===== src/rtl/hazard_scoreboard_pkg.sv =====
// hazard_scoreboard_pkg
//   Shared types and helpers for the decode-stage hazard/bypass controller.
//   - sb_entry_t : one in-flight scoreboard entry. The destination field is
//                  sized for the widest supported register address. Narrower
//                  addresses are zero-extended into it.
//   - FWD_RF     : forwarding select value meaning "read the register file".
//   - sel_width  : width of a forwarding select for a given stage count.
//   - idx_width  : width of a stage index (at least 1 bit).
package hazard_scoreboard_pkg;

  localparam int REG_ADDR_MAX_W = 8;
  localparam int FWD_RF         = 0;

  typedef struct packed {
    logic                      valid;
    logic [REG_ADDR_MAX_W-1:0] wbaddr;
    logic                      wen;
    logic                      is_load;
    logic                      is_csr;
  } sb_entry_t;

  function automatic int sel_width(input int num_stages);
    return $clog2(num_stages + 1);
  endfunction

  function automatic int idx_width(input int num_stages);
    return (num_stages > 1) ? $clog2(num_stages) : 1;
  endfunction

endpackage


===== src/rtl/hazard_scoreboard_match.sv =====
// hazard_match
//   Compares one decode source operand against every scoreboard entry and
//   reports the youngest (lowest-index) in-flight writer of that register.
//   Ports:
//     entries_i  scoreboard entries, index 0 = exe
//     addr_i     source register address
//     oen_i      source read enable
//     match_o    some entry writes addr_i
//     idx_o      stage index of the youngest matching entry
//     is_load_o  that entry is a load
module hazard_match
  import hazard_scoreboard_pkg::*;
#(
  parameter int NUM_STAGES = 3,
  parameter int ADDR_W     = 5,
  localparam int IDX_W     = idx_width(NUM_STAGES)
) (
  input  sb_entry_t [NUM_STAGES-1:0] entries_i,
  input  logic      [ADDR_W-1:0]     addr_i,
  input  logic                       oen_i,
  output logic                       match_o,
  output logic      [IDX_W-1:0]      idx_o,
  output logic                       is_load_o
);

  always_comb begin
    match_o   = 1'b0;
    idx_o     = '0;
    is_load_o = 1'b0;
    // x0 is hard-wired zero and never creates a dependency.
    if (oen_i && (addr_i != '0)) begin
      // Scan oldest to youngest so the youngest match overwrites the rest.
      for (int i = NUM_STAGES - 1; i >= 0; i--) begin
        if (entries_i[i].valid && entries_i[i].wen &&
            (entries_i[i].wbaddr == REG_ADDR_MAX_W'(addr_i))) begin
          match_o   = 1'b1;
          idx_o     = IDX_W'(i);
          is_load_o = entries_i[i].is_load;
        end
      end
    end
  end

endmodule


===== src/rtl/hazard_scoreboard.sv =====
// hazard_scoreboard
//   Decode-stage hazard and bypass controller. Tracks the destinations of
//   NUM_STAGES post-decode stages (0 = exe, NUM_STAGES-1 = wb), stalls decode
//   on unresolvable dependencies and CSR serialisation, and selects
//   forwarding sources for rs1/rs2.
//   Build option HAZARD_SCOREBOARD_BYPASS_EN:
//     defined   - forwarding enabled, only load-use hazards stall.
//     undefined - full interlock: any dependency stalls, selects tied to 0.
//   Ports:
//     clk, reset                synchronous active-high reset
//     dec_valid                 decode holds a valid instruction
//     dec_rs1_addr/oen          source 1
//     dec_rs2_addr/oen          source 2
//     dec_wb_addr, dec_rf_wen   destination
//     dec_is_load, dec_is_csr   instruction class
//     dec_kill                  branch kill of decode
//     cmiss_stall               global pipeline freeze
//     dec_stall                 decode stall (bubble into exe)
//     fwd_rs1_sel/fwd_rs2_sel   0 = register file, k = stage k-1 result
//     sb_busy                   some in-flight entry writes a register
module hazard_scoreboard
  import hazard_scoreboard_pkg::*;
#(
  parameter int  NUM_STAGES = 3,
  parameter int  LOAD_STAGE = 1,
  parameter int  CSR_DRAIN  = 1,
  parameter int  ADDR_W     = 5,
  localparam int SEL_W      = sel_width(NUM_STAGES)
) (
  input  logic              clk,
  input  logic              reset,
  input  logic              dec_valid,
  input  logic [ADDR_W-1:0] dec_rs1_addr,
  input  logic              dec_rs1_oen,
  input  logic [ADDR_W-1:0] dec_rs2_addr,
  input  logic              dec_rs2_oen,
  input  logic [ADDR_W-1:0] dec_wb_addr,
  input  logic              dec_rf_wen,
  input  logic              dec_is_load,
  input  logic              dec_is_csr,
  input  logic              dec_kill,
  input  logic              cmiss_stall,
  output logic              dec_stall,
  output logic [SEL_W-1:0]  fwd_rs1_sel,
  output logic [SEL_W-1:0]  fwd_rs2_sel,
  output logic              sb_busy
);

  localparam int IDX_W = idx_width(NUM_STAGES);

  sb_entry_t [NUM_STAGES-1:0] entries_q, entries_d;

  logic             m1, m2;
  logic [IDX_W-1:0] idx1, idx2;
  logic             ld1, ld2;
  logic             load_haz1, load_haz2;
  logic             csr_block;
  logic             src_stall;

  hazard_match #(.NUM_STAGES(NUM_STAGES), .ADDR_W(ADDR_W)) u_match_rs1 (
    .entries_i (entries_q),
    .addr_i    (dec_rs1_addr),
    .oen_i     (dec_rs1_oen),
    .match_o   (m1),
    .idx_o     (idx1),
    .is_load_o (ld1)
  );

  hazard_match #(.NUM_STAGES(NUM_STAGES), .ADDR_W(ADDR_W)) u_match_rs2 (
    .entries_i (entries_q),
    .addr_i    (dec_rs2_addr),
    .oen_i     (dec_rs2_oen),
    .match_o   (m2),
    .idx_o     (idx2),
    .is_load_o (ld2)
  );

  // Load data is not yet available while the load sits below LOAD_STAGE.
  assign load_haz1 = m1 && ld1 && (int'(idx1) < LOAD_STAGE);
  assign load_haz2 = m2 && ld2 && (int'(idx2) < LOAD_STAGE);

  always_comb begin
    csr_block = 1'b0;
    sb_busy   = 1'b0;
    for (int i = 0; i < NUM_STAGES; i++) begin
      if ((i < CSR_DRAIN) && entries_q[i].valid && entries_q[i].is_csr)
        csr_block = 1'b1;
      if (entries_q[i].valid && entries_q[i].wen)
        sb_busy = 1'b1;
    end
  end

`ifdef HAZARD_SCOREBOARD_BYPASS_EN
  assign src_stall   = load_haz1 || load_haz2;
  assign fwd_rs1_sel = (m1 && !load_haz1) ? SEL_W'(idx1) + SEL_W'(1) : SEL_W'(FWD_RF);
  assign fwd_rs2_sel = (m2 && !load_haz2) ? SEL_W'(idx2) + SEL_W'(1) : SEL_W'(FWD_RF);
`else
  // Full interlock: results are only ever read from the register file.
  logic unused_match_info;
  assign unused_match_info = ^{idx1, idx2, load_haz1, load_haz2};
  assign src_stall   = m1 || m2;
  assign fwd_rs1_sel = SEL_W'(FWD_RF);
  assign fwd_rs2_sel = SEL_W'(FWD_RF);
`endif

  // A killed decode slot never stalls; it turns into a bubble instead.
  assign dec_stall = !dec_kill && (src_stall || csr_block);

  always_comb begin
    entries_d = entries_q;
    if (!cmiss_stall) begin
      for (int i = NUM_STAGES - 1; i >= 1; i--)
        entries_d[i] = entries_q[i-1];
      entries_d[0] = '0;
      if (dec_valid && !dec_stall && !dec_kill) begin
        entries_d[0].valid   = 1'b1;
        entries_d[0].wbaddr  = REG_ADDR_MAX_W'(dec_wb_addr);
        entries_d[0].wen     = dec_rf_wen && (dec_wb_addr != '0);
        entries_d[0].is_load = dec_is_load;
        entries_d[0].is_csr  = dec_is_csr;
      end
    end
  end

  always_ff @(posedge clk) begin
    if (reset) entries_q <= '0;
    else       entries_q <= entries_d;
  end

endmodule


===== config.mk =====
export PLATFORM = ihp-sg13g2
export DESIGN_NAME = hazard_scoreboard
export DESIGN_NICKNAME = d
export VERILOG_FILES = /design/src/rtl/hazard_scoreboard_pkg.sv /design/src/rtl/hazard_scoreboard_match.sv /design/src/rtl/hazard_scoreboard.sv
export SDC_FILE = /design/constraint.sdc
export NUM_CORES = 1
export LEC_CHECK = 0
export BUFFER_PORTS_ARGS = -buffer_cell sg13g2_buf_4
export CELL_PAD_IN_SITES_DETAIL_PLACEMENT = 1
export CELL_PAD_IN_SITES_GLOBAL_PLACEMENT = 1
export CORE_MARGIN = 24
export CORE_UTILIZATION = 41
export CTS_BUF_LIST = sg13g2_buf_4 sg13g2_buf_8 sg13g2_buf_16
export DETAILED_ROUTE_END_ITERATION = 8
export PLACE_DENSITY = 0.9
export SLEW_MARGIN = 10
export SYNTH_ARGS = -nofsm -noshare
export SYNTH_HDL_FRONTEND = slang
export SYNTH_HIERARCHICAL = 1
export SYNTH_SLANG_ARGS = --single-unit

===== constraint.sdc =====
create_clock -name clk -period 1.2 [get_ports clk]
set_clock_uncertainty 0.1 [all_clocks]
set_input_delay 0 -clock clk [delete_from_list [all_inputs] [get_ports clk]]
set_output_delay 0 -clock clk [all_outputs]
set_load 0.1 [all_outputs]

==> results of run 1 <==
routing by layer:
metal	global-route usage	vias to the layer above
Metal1	-	780
Metal2	0.144	595
Metal3	0.0801	4
Metal4	0	0
Metal5	0	-
power by group through the flow:
stage	clock network (mW)	registers [mW]	logic, mW
6_report	0.330	1.01	0.220
2_1_floorplan	0	1.02	0.116
3_3_place_gp	0	1.02	0.185
5_1_grt	0.371	1.01	0.241
4_1_cts	0.337	1.01	0.215
3_5_place_dp	0	1.02	0.188
cell type report:
class	instances	share of cell area
inverter	9	0.0128
multi-input combinational	137	0.397
sequential	22	0.285
timing repair buffer	65	0.201
clock buffer	5	0.0189
clock inverter	2	0.00283
tie	44	0.0831
worst max-delay path by stage:
stage | startpoint | end | slack (ps)
2_1_floorplan | entries_q[7]$_SDFFE_PP0N_ | dec_stall | 30
3_3_place_gp | entries_q[30]$_SDFFE_PP0N_ | entries_q[6]$_SDFFE_PP0N_ | -130
3_5_place_dp | entries_q[30]$_SDFFE_PP0N_ | entries_q[7]$_SDFFE_PP0N_ | -180
4_1_cts | entries_q[4]$_SDFFE_PP0N_ | dec_stall | -170
5_1_grt | entries_q[6]$_SDFFE_PP0N_ | dec_stall | -300
6_report | entries_q[29]$_SDFFE_PP0N_ | entries_q[2]$_SDFFE_PP0N_ | -180
stage by stage:
step | hold slack [ps] | util | instances | cell area, sq um
after floorplan | 10.1 | - | 223 | 3020
after global placement | 66.3 | 0.563 | 262 | 3450
after detailed placement | 71.3 | 0.563 | 262 | 3450
after CTS | 196 | 0.625 | 284 | 3830
after global routing | 211 | 0.626 | 284 | 3840
final | 192 | 0.626 | 284 | 3840
critical path, stage by stage (launching register included):
cell and delay, ps:
dfrbpq_2 200, xor2_1 130, nor4_2 70, and2_1 80
nor2_2 70, a21oi_2 70, nor2_2 90, buf_2 100
buf_1 80, nand4_1 90, a221oi_1 170
repair_timing:
| action | 4_1_cts | 5_1_grt |
|---|---|---|
| cloned | 0 | 0 |
| setup buffers | 4 | 0 |
| pin swaps | 16 | 5 |
| setup endpoints to repair | 9 | 9 |
| hold endpoints to repair | 12 | 0 |
| resized for setup | 17 | 2 |
| hold buffers | 11 | 0 |
==> impl_metrics.yaml, run 1 <==
synthesis:
  yosys_warnings: 5
  synthCells: 181
  synth.avg_cell_area_sq_um: 14.9
  syn_area_sq_um: 2710
cts:
  numCtsBuffers: 5
  max-clock-path-buffers: 2
  h-tree-depth: 2
  cts.sinks: 22
  cts_tree: "done"
  cts-root-buf: "buf_4"
  clk_latency_ps: 190
  cts.clk_slew.worst_paths_ps: 50
min_path:
  hold_path.class: "register to register"
  hold_path_end: "entries_q[0]$_SDFFE_PP0N_"
  hold_path_depth: 2
  hp-start: "entries_q[0]$_SDFFE_PP0N_"
setup_path:
  rr_worst_depth: 10
  rr_startpoint: "entries_q[29]$_SDFFE_PP0N_"
  crit_required_ps: 1150
  r2r_setup_slack_ps: -180
  end_kind: "register"
  worst_setup_path_start_kind: "register"
  crit_fanout: 3
  worst-setup-path-type: "register to register"
  reg2reg_to: "entries_q[2]$_SDFFE_PP0N_"
  worstPathArrival_ps: 1330
outcome:
  violations: "negative setup slack"
  status: "finished, violations left"
global_routing:
  grt_max_degree: 9
  antenna_found_initial: 0
  grt_pass1_wl_mm: 9.81
  gr-total-overflow: 0
  grt_pass1_vias: 1535
  grt_usage: 0.0541
placed_design:
  routabilityCongestion: 0.492
  post-dp-hpwl_mm: 4.71
  io_buffers: 25
  dp_slack_ps: -181
timing:
  tightest_slew_ps: 166
  fanout_violations: 0
  grt_setup_unrepaired: "yes"
  fin_setup_tns_ps: -1100
  final.period_utilization: 1.15
  setup_viol: 9
  max_freq_mhz: 726
  slew_headroom: 0.934
  drv_slew: 0
  hold_viol: 0
  final.min_clock_period_ps: 1380
  layout_setup_ws_ps: -177
floorplan:
  die_w_um: 129
  tapCellCount: 0
  io_pins: 31
  dieArea_sq_um: 16700
  start_util: 0.441
  fp-row-count: 20
  fp.dieH_um: 129
  design.core.area_sq_um: 6130
power:
  powerDensity_nw_per_um2: 406
  power_mw: 1.56
  peakVddDrop_mv: 3.45
  p_int_mw: 1.27
  swShare: 0.186
  pwr-share-clk: 0.211
  seqPwrFrac: 0.648
  p_leak_nw: 132
  p_switching_mw: 0.290
  comb_power_share: 0.141
final_layout:
  syn_to_final_growth_pct: 42.0
  multi_input_area_sq_um: 1520
  final_cell_mix: "buf_4, buf_1, nand2_1"
  n_fill_cell: 438
  largest_register_ff_count: 22
  largestRegisters: "entries_q x22"
  diodes: 0
  nets: 309
  seqCellArea_sq_um: 1090
  drive_gt1_frac: 0.208
  top_register: "entries_q"
  final_common_cell: "buf_4"
detailed_routing:
  route.final.wire_length_mm: 6.07
  routed.top_layer: "Metal4"
  postRouteAntennaNets: 0
  wl_per_cell_um: 21.4
  drt_iter0_markers: 30
  dr.pass1.iters: 4
  dr_wl_metal4_um: 36
  drc_errors: 0
  num_vias: 1379
  metal2Wirelength_mm: 3.51
  route.metal3.wl_mm: 2.53
  avgViaCountPerCell: 4.86
run:
  max_cap_violations: 0
Note: power is estimated with default switching activity, not from simulation.
==> run 2, diff against run 1 <==
ABC_AREA = 1   (was not set)
BUFFER_PORTS_ARGS = not set   (was -buffer_cell sg13g2_buf_4)
CORE_UTILIZATION = 44   (was 41)
DONT_BUFFER_PORTS = 1   (was not set)
==> impl_metrics.yaml, run 2 <==
detailed_routing:
  dr_wl_metal4_um: 650
  route.metal3.wl_mm: 3.39
  postRouteAntennaNets: 0
  dr.pass1.iters: 4
  avgViaCountPerCell: 5.69
  route.final.wire_length_mm: 9.63
  drc_errors: 0
  metal2Wirelength_mm: 5.59
  drt_iter0_markers: 128
  wl_per_cell_um: 27.8
  num_vias: 1970
final_layout:
  drive_gt1_frac: 0.214
  top_register: "entries_q"
  fin_cells: 346
  syn_to_final_growth_pct: 26.6
  diodes: 0
  seqCellArea_sq_um: 1090
  final_common_cell: "nand2_1"
  final_cell_mix: "nand2_1, inv_1, buf_1"
  multi_input_area_sq_um: 1640
  nets: 371
  largestRegisters: "entries_q x22"
  n_fill_cell: 542
  utilization: 0.590
  largest_register_ff_count: 22
cts:
  cts.clk_slew.worst_paths_ps: 50
  cts.sinks: 22
  numCtsBuffers: 5
  cts_tree: "done"
  h-tree-depth: 2
  cts-root-buf: "buf_4"
  clk_latency_ps: 200
  max-clock-path-buffers: 2
placed_design:
  post-dp-hpwl_mm: 5.86
  io_buffers: 0
  dp_slack_ps: -142
  dp_cells: 317
  routabilityCongestion: 0.486
min_path:
  hold_path.class: "input port to primary output"
  hp-start: "dec_kill"
setup_path:
  crit_required_ps: 1180
  worst-setup-path-type: "register to register"
  worst_setup_path_start_kind: "register"
  crit_fanout: 6
  end_kind: "register"
  startpoint: "entries_q[26]$_SDFFE_PP0N_"
  worstPathArrival_ps: 1530
  rr_startpoint: "entries_q[26]$_SDFFE_PP0N_"
floorplan:
  fp.dieH_um: 132
  die_w_um: 132
  start_util: 0.466
  io_pins: 31
  dieArea_sq_um: 17400
  tapCellCount: 0
  fp-row-count: 21
  design.core.area_sq_um: 6670
outcome:
  status: "finished, violations left"
  violations: "negative setup slack"
global_routing:
  grt_max_degree: 25
  grt_pass1_vias: 1817
  grt_usage: 0.0704
  antenna_found_initial: 0
  gr-total-overflow: 0
  grt_pass1_wl_mm: 13.5
power:
  peakVddDrop_mv: 7.14
  power_mw: 1.66
  p_leak_nw: 140
  powerDensity_nw_per_um2: 423
run:
  max_cap_violations: 0
synthesis:
  synthCells: 259
  syn_area_sq_um: 3110
  synth.avg_cell_area_sq_um: 12.0
  yosys_warnings: 5
timing:
  fanout_violations: 0
  drv_slew: 0
  hold_viol: 0
  tightest_slew_ps: 220
  grt_setup_unrepaired: "yes"
  final.min_clock_period_ps: 1550
  layout_setup_ws_ps: -346
  max_freq_mhz: 647
  slew_headroom: 0.912
  final.period_utilization: 1.29
  setup_viol: 9
[run 2: critical path, cell delays in order (launching register included)]
cell and delay, ps:
dfrbpq_2 200, buf_2 70, inv_2 30, nor3_2 100
nand3_1 190, nor2_2 100, inv_2 40, nand2_2 30
nor2_2 30, nor2_2 50, nor2_2 50, buf_2 90
nand2_2 40, nor2_2 70, buf_2 90, a22oi_1 100
nor2_1 50
[run 2: path summary, 6_finish.rpt]
kind | end | slack, ps | cells after the start
worst max-delay path | entries_q[7]$_SDFFE_PP0N_ | -350 | 16
worst min-delay path | dec_stall | 40 | 2
worst max register to register | entries_q[7]$_SDFFE_PP0N_ | -350 | 16
worst min register to register | entries_q[0]$_SDFFE_PP0N_ | 260 | 2
[run 2: layout make-up]
| class | instances | share of cell area |
|---|---|---|
| multi-input combinational | 178 | 0.417 |
| timing repair buffer | 48 | 0.121 |
| sequential | 22 | 0.278 |
| inverter | 47 | 0.0808 |
| clock inverter | 2 | 0.00277 |
| tie | 44 | 0.0812 |
| clock buffer | 5 | 0.0185 |
[run 2: per-layer routing]
metal   global-route usage  vias up  part of all wire
Metal1                   -      939                 -
Metal4             0.00552        0             0.068
Metal2               0.206      936              0.58
Metal5                   0        -                 0
Metal3              0.0859       95              0.35
[run 2: where the power goes]
part	total (mW)	switching, mW	internal, mW
logic	0.256	0.164	0.0925
clock network	0.349	0.190	0.159
registers	1.06	0.0251	1.03
[run 2: timing repair]
| item | in CTS | in global routing |
|---|---|---|
| hold buffers | 11 | 0 |
| setup buffers | 1 | 5 |
| resized for setup | 24 | 10 |
| hold endpoints to repair | 19 | 0 |
| pin swaps | 12 | 8 |
| setup endpoints to repair | 9 | 13 |
[run 2: stage by stage]
stage / TNS (ps) / hold WS (ps) / area [sq um]
floorplan: 0 / 6.01 / 3420
global placement: -456 / -40.5 / 3490
detailed placement: -1050 / -39.4 / 3490
CTS: -1620 / 27.4 / 3840
global route: -3680 / 46.7 / 3930
finish: -2830 / 40.8 / 3930
==> run 3, diff against run 2 <==
--- a/config.mk
+++ b/config.mk
@@ -15,3 +15,3 @@
 export DONT_BUFFER_PORTS = 1
-export PLACE_DENSITY = 0.9
+export PLACE_DENSITY_LB_ADDON = 0.2
 export SLEW_MARGIN = 10
==> constraint.sdc (replaced) <==
create_clock -name clk -period 1.2 [get_ports clk]
set_clock_uncertainty 0.1 [all_clocks]
set_input_delay 0.06 -clock clk [delete_from_list [all_inputs] [get_ports clk]]
set_output_delay 0.06 -clock clk [all_outputs]
set_load 0.1 [all_outputs]
==> impl_metrics.yaml, run 3 (synthesis gave the netlist of run 2 again) <==
power:
  p_leak_nw: 146
  seqPwrFrac: 0.649
  swShare: 0.214
  p_switching_mw: 0.348
  powerDensity_nw_per_um2: 413
  p_int_mw: 1.28
  comb_power_share: 0.147
  pwr-share-clk: 0.204
  peakVddDrop_mv: 4.44
setup_path:
  cp_common_cell: "nor2_2"
  end_kind: "register"
  slowest_stage: "dfrbpq_2"
  crit_fanout: 5
  cpPeakStageDelay_ps: 210
  r2r_setup_slack_ps: -270
  reg2reg_to: "entries_q[5]$_SDFFE_PP0N_"
  worstPathArrival_ps: 1430
  startpoint: "entries_q[31]$_SDFFE_PP0N_"
  worst_setup_path_start_kind: "register"
  path_cells: "inv_1, nor2_1, nor2_2, nand2_2, nor2_2, inv_2, nand2_2, nor2_2, nor2_2, nor2_2, buf_1, nand2_2, nor2_2, buf_2, a22oi_1, nor2_2"
  rr_startpoint: "entries_q[31]$_SDFFE_PP0N_"
  worst-setup-path-type: "register to register"
  crit_end: "entries_q[5]$_SDFFE_PP0N_"
  rr_worst_depth: 16
  crit_required_ps: 1160
timing:
  fanout_violations: 0
  slew_headroom: 0.914
  tightest_slew_ps: 216
  max_freq_mhz: 680
  hold_viol: 0
  setup_viol: 9
  final.period_utilization: 1.23
  final.min_clock_period_ps: 1470
  grt_setup_unrepaired: "yes"
  drv_slew: 0
  layout_setup_ws_ps: -271
  fin_setup_tns_ps: -1860
detailed_routing:
  dr.pass1.iters: 4
  dr_wl_metal4_um: 228
  routed.top_layer: "Metal4"
  route.metal3.wl_mm: 3.18
  drt_iter0_markers: 89
  num_vias: 1746
  drc_errors: 0
  wl_per_cell_um: 23.1
  metal2Wirelength_mm: 4.53
  route.final.wire_length_mm: 7.94
  postRouteAntennaNets: 0
  avgViaCountPerCell: 5.08
cts:
  max-clock-path-buffers: 2
  clk_latency_ps: 190
  h-tree-depth: 2
  cts-root-buf: "buf_4"
  cts.sinks: 22
  cts.clk_slew.worst_paths_ps: 50
  numCtsBuffers: 5
  cts_tree: "done"
global_routing:
  grt_pass1_wl_mm: 11.9
  antenna_found_initial: 0
  grt_pass1_vias: 1824
  gr-total-overflow: 0
  grt_max_degree: 24
  grt_usage: 0.0606
placed_design:
  post-dp-hpwl_mm: 5.58
  dp_slack_ps: -157
  routabilityCongestion: 0.494
  io_buffers: 0
floorplan:
  dieArea_sq_um: 17400
  fp-row-count: 21
  start_util: 0.466
  fp.dieH_um: 132
  io_pins: 31
  tapCellCount: 0
  die_w_um: 132
  design.core.area_sq_um: 6670
final_layout:
  nets: 369
  drive_gt1_frac: 0.259
  n_fill_cell: 523
  largest_register_ff_count: 22
  largestRegisters: "entries_q x22"
  final_common_cell: "nand2_1"
  top_register: "entries_q"
  diodes: 0
  syn_to_final_growth_pct: 27.2
  final_cell_mix: "nand2_1, buf_1, inv_1"
outcome:
  violations: "negative setup slack"
  status: "finished, violations left"
min_path:
  hold_path.class: "input port to register"
run:
  max_cap_violations: 0
==> run 3: repair_timing <==
item                                    4_1_cts  5_1_grt
hold buffers                                  9        0
endpoints found under the setup margin        9       18
setup buffers                                 6        1
endpoints found under the hold margin        18        0
pin swaps                                     7       10
gates resized for setup                      21       29
==> run 3: final cells by class <==
type,instances,area (sq um),area share
sequential,22,1110,0.280
timing repair buffer,46,443,0.112
clock buffer,5,72.6,0.0184
clock inverter,2,10.9,0.00275
inverter,47,312,0.0790
tie,44,319,0.0808
multi-input combinational,178,1690,0.427
==> run 3: routing by layer <==
metal | track usage | up-vias
Metal5 | 0 | -
Metal4 | 0.00132 | 0
Metal3 | 0.0883 | 36
Metal2 | 0.162 | 775
Metal1 | - | 935
==> run 3: power by group through the flow <==
stage / clock network (mW) / registers (mW) / logic (mW)
floorplan: 0 / 1.06 / 0.163
global placement: 0 / 1.06 / 0.176
detailed placement: 0 / 1.06 / 0.181
CTS: 0.330 / 1.06 / 0.216
global route: 0.369 / 1.06 / 0.267
finish: 0.333 / 1.06 / 0.240
==> run 3: through the flow <==
| step | hold WS (ps) | std cells | power [mW] | utilization | instance area (sq um) |
|---|---|---|---|---|---|
| after global routing | 42.3 | 344 | 1.70 | 0.593 | 3950 |
| after detailed placement | 18.9 | 318 | 1.24 | 0.525 | 3500 |
| after global placement | 18.3 | 318 | 1.24 | 0.525 | 3500 |
| after CTS | 4.33 | 340 | 1.60 | 0.576 | 3840 |
| after floorplan | 66.0 | 301 | 1.22 | - | 3420 |
| final | 32.5 | 344 | 1.63 | 0.593 | 3950 |
==> run 3: critical path: cells and delay by family (launching register included) <==
| kind | cells | cell delay (ps) |
|---|---|---|
| buf+inv | 4 | 290 |
| compound gates | 1 | 100 |
| simple gates | 11 | 640 |
| flops | 1 | 210 |
==> run 3: worst min path at each step <==
stage,depth (start not counted),slack (ps),endpoint,from
2_1_floorplan,2,70,entries_q[4]$_SDFFE_PP0N_,dec_wb_addr[1]
3_3_place_gp,1,20,entries_q[2]$_SDFFE_PP0N_,reset
3_5_place_dp,1,20,entries_q[2]$_SDFFE_PP0N_,reset
4_1_cts,4,4,entries_q[0]$_SDFFE_PP0N_,dec_valid
5_1_grt,4,40,entries_q[0]$_SDFFE_PP0N_,dec_valid
6_report,4,30,entries_q[2]$_SDFFE_PP0N_,dec_wb_addr[0]
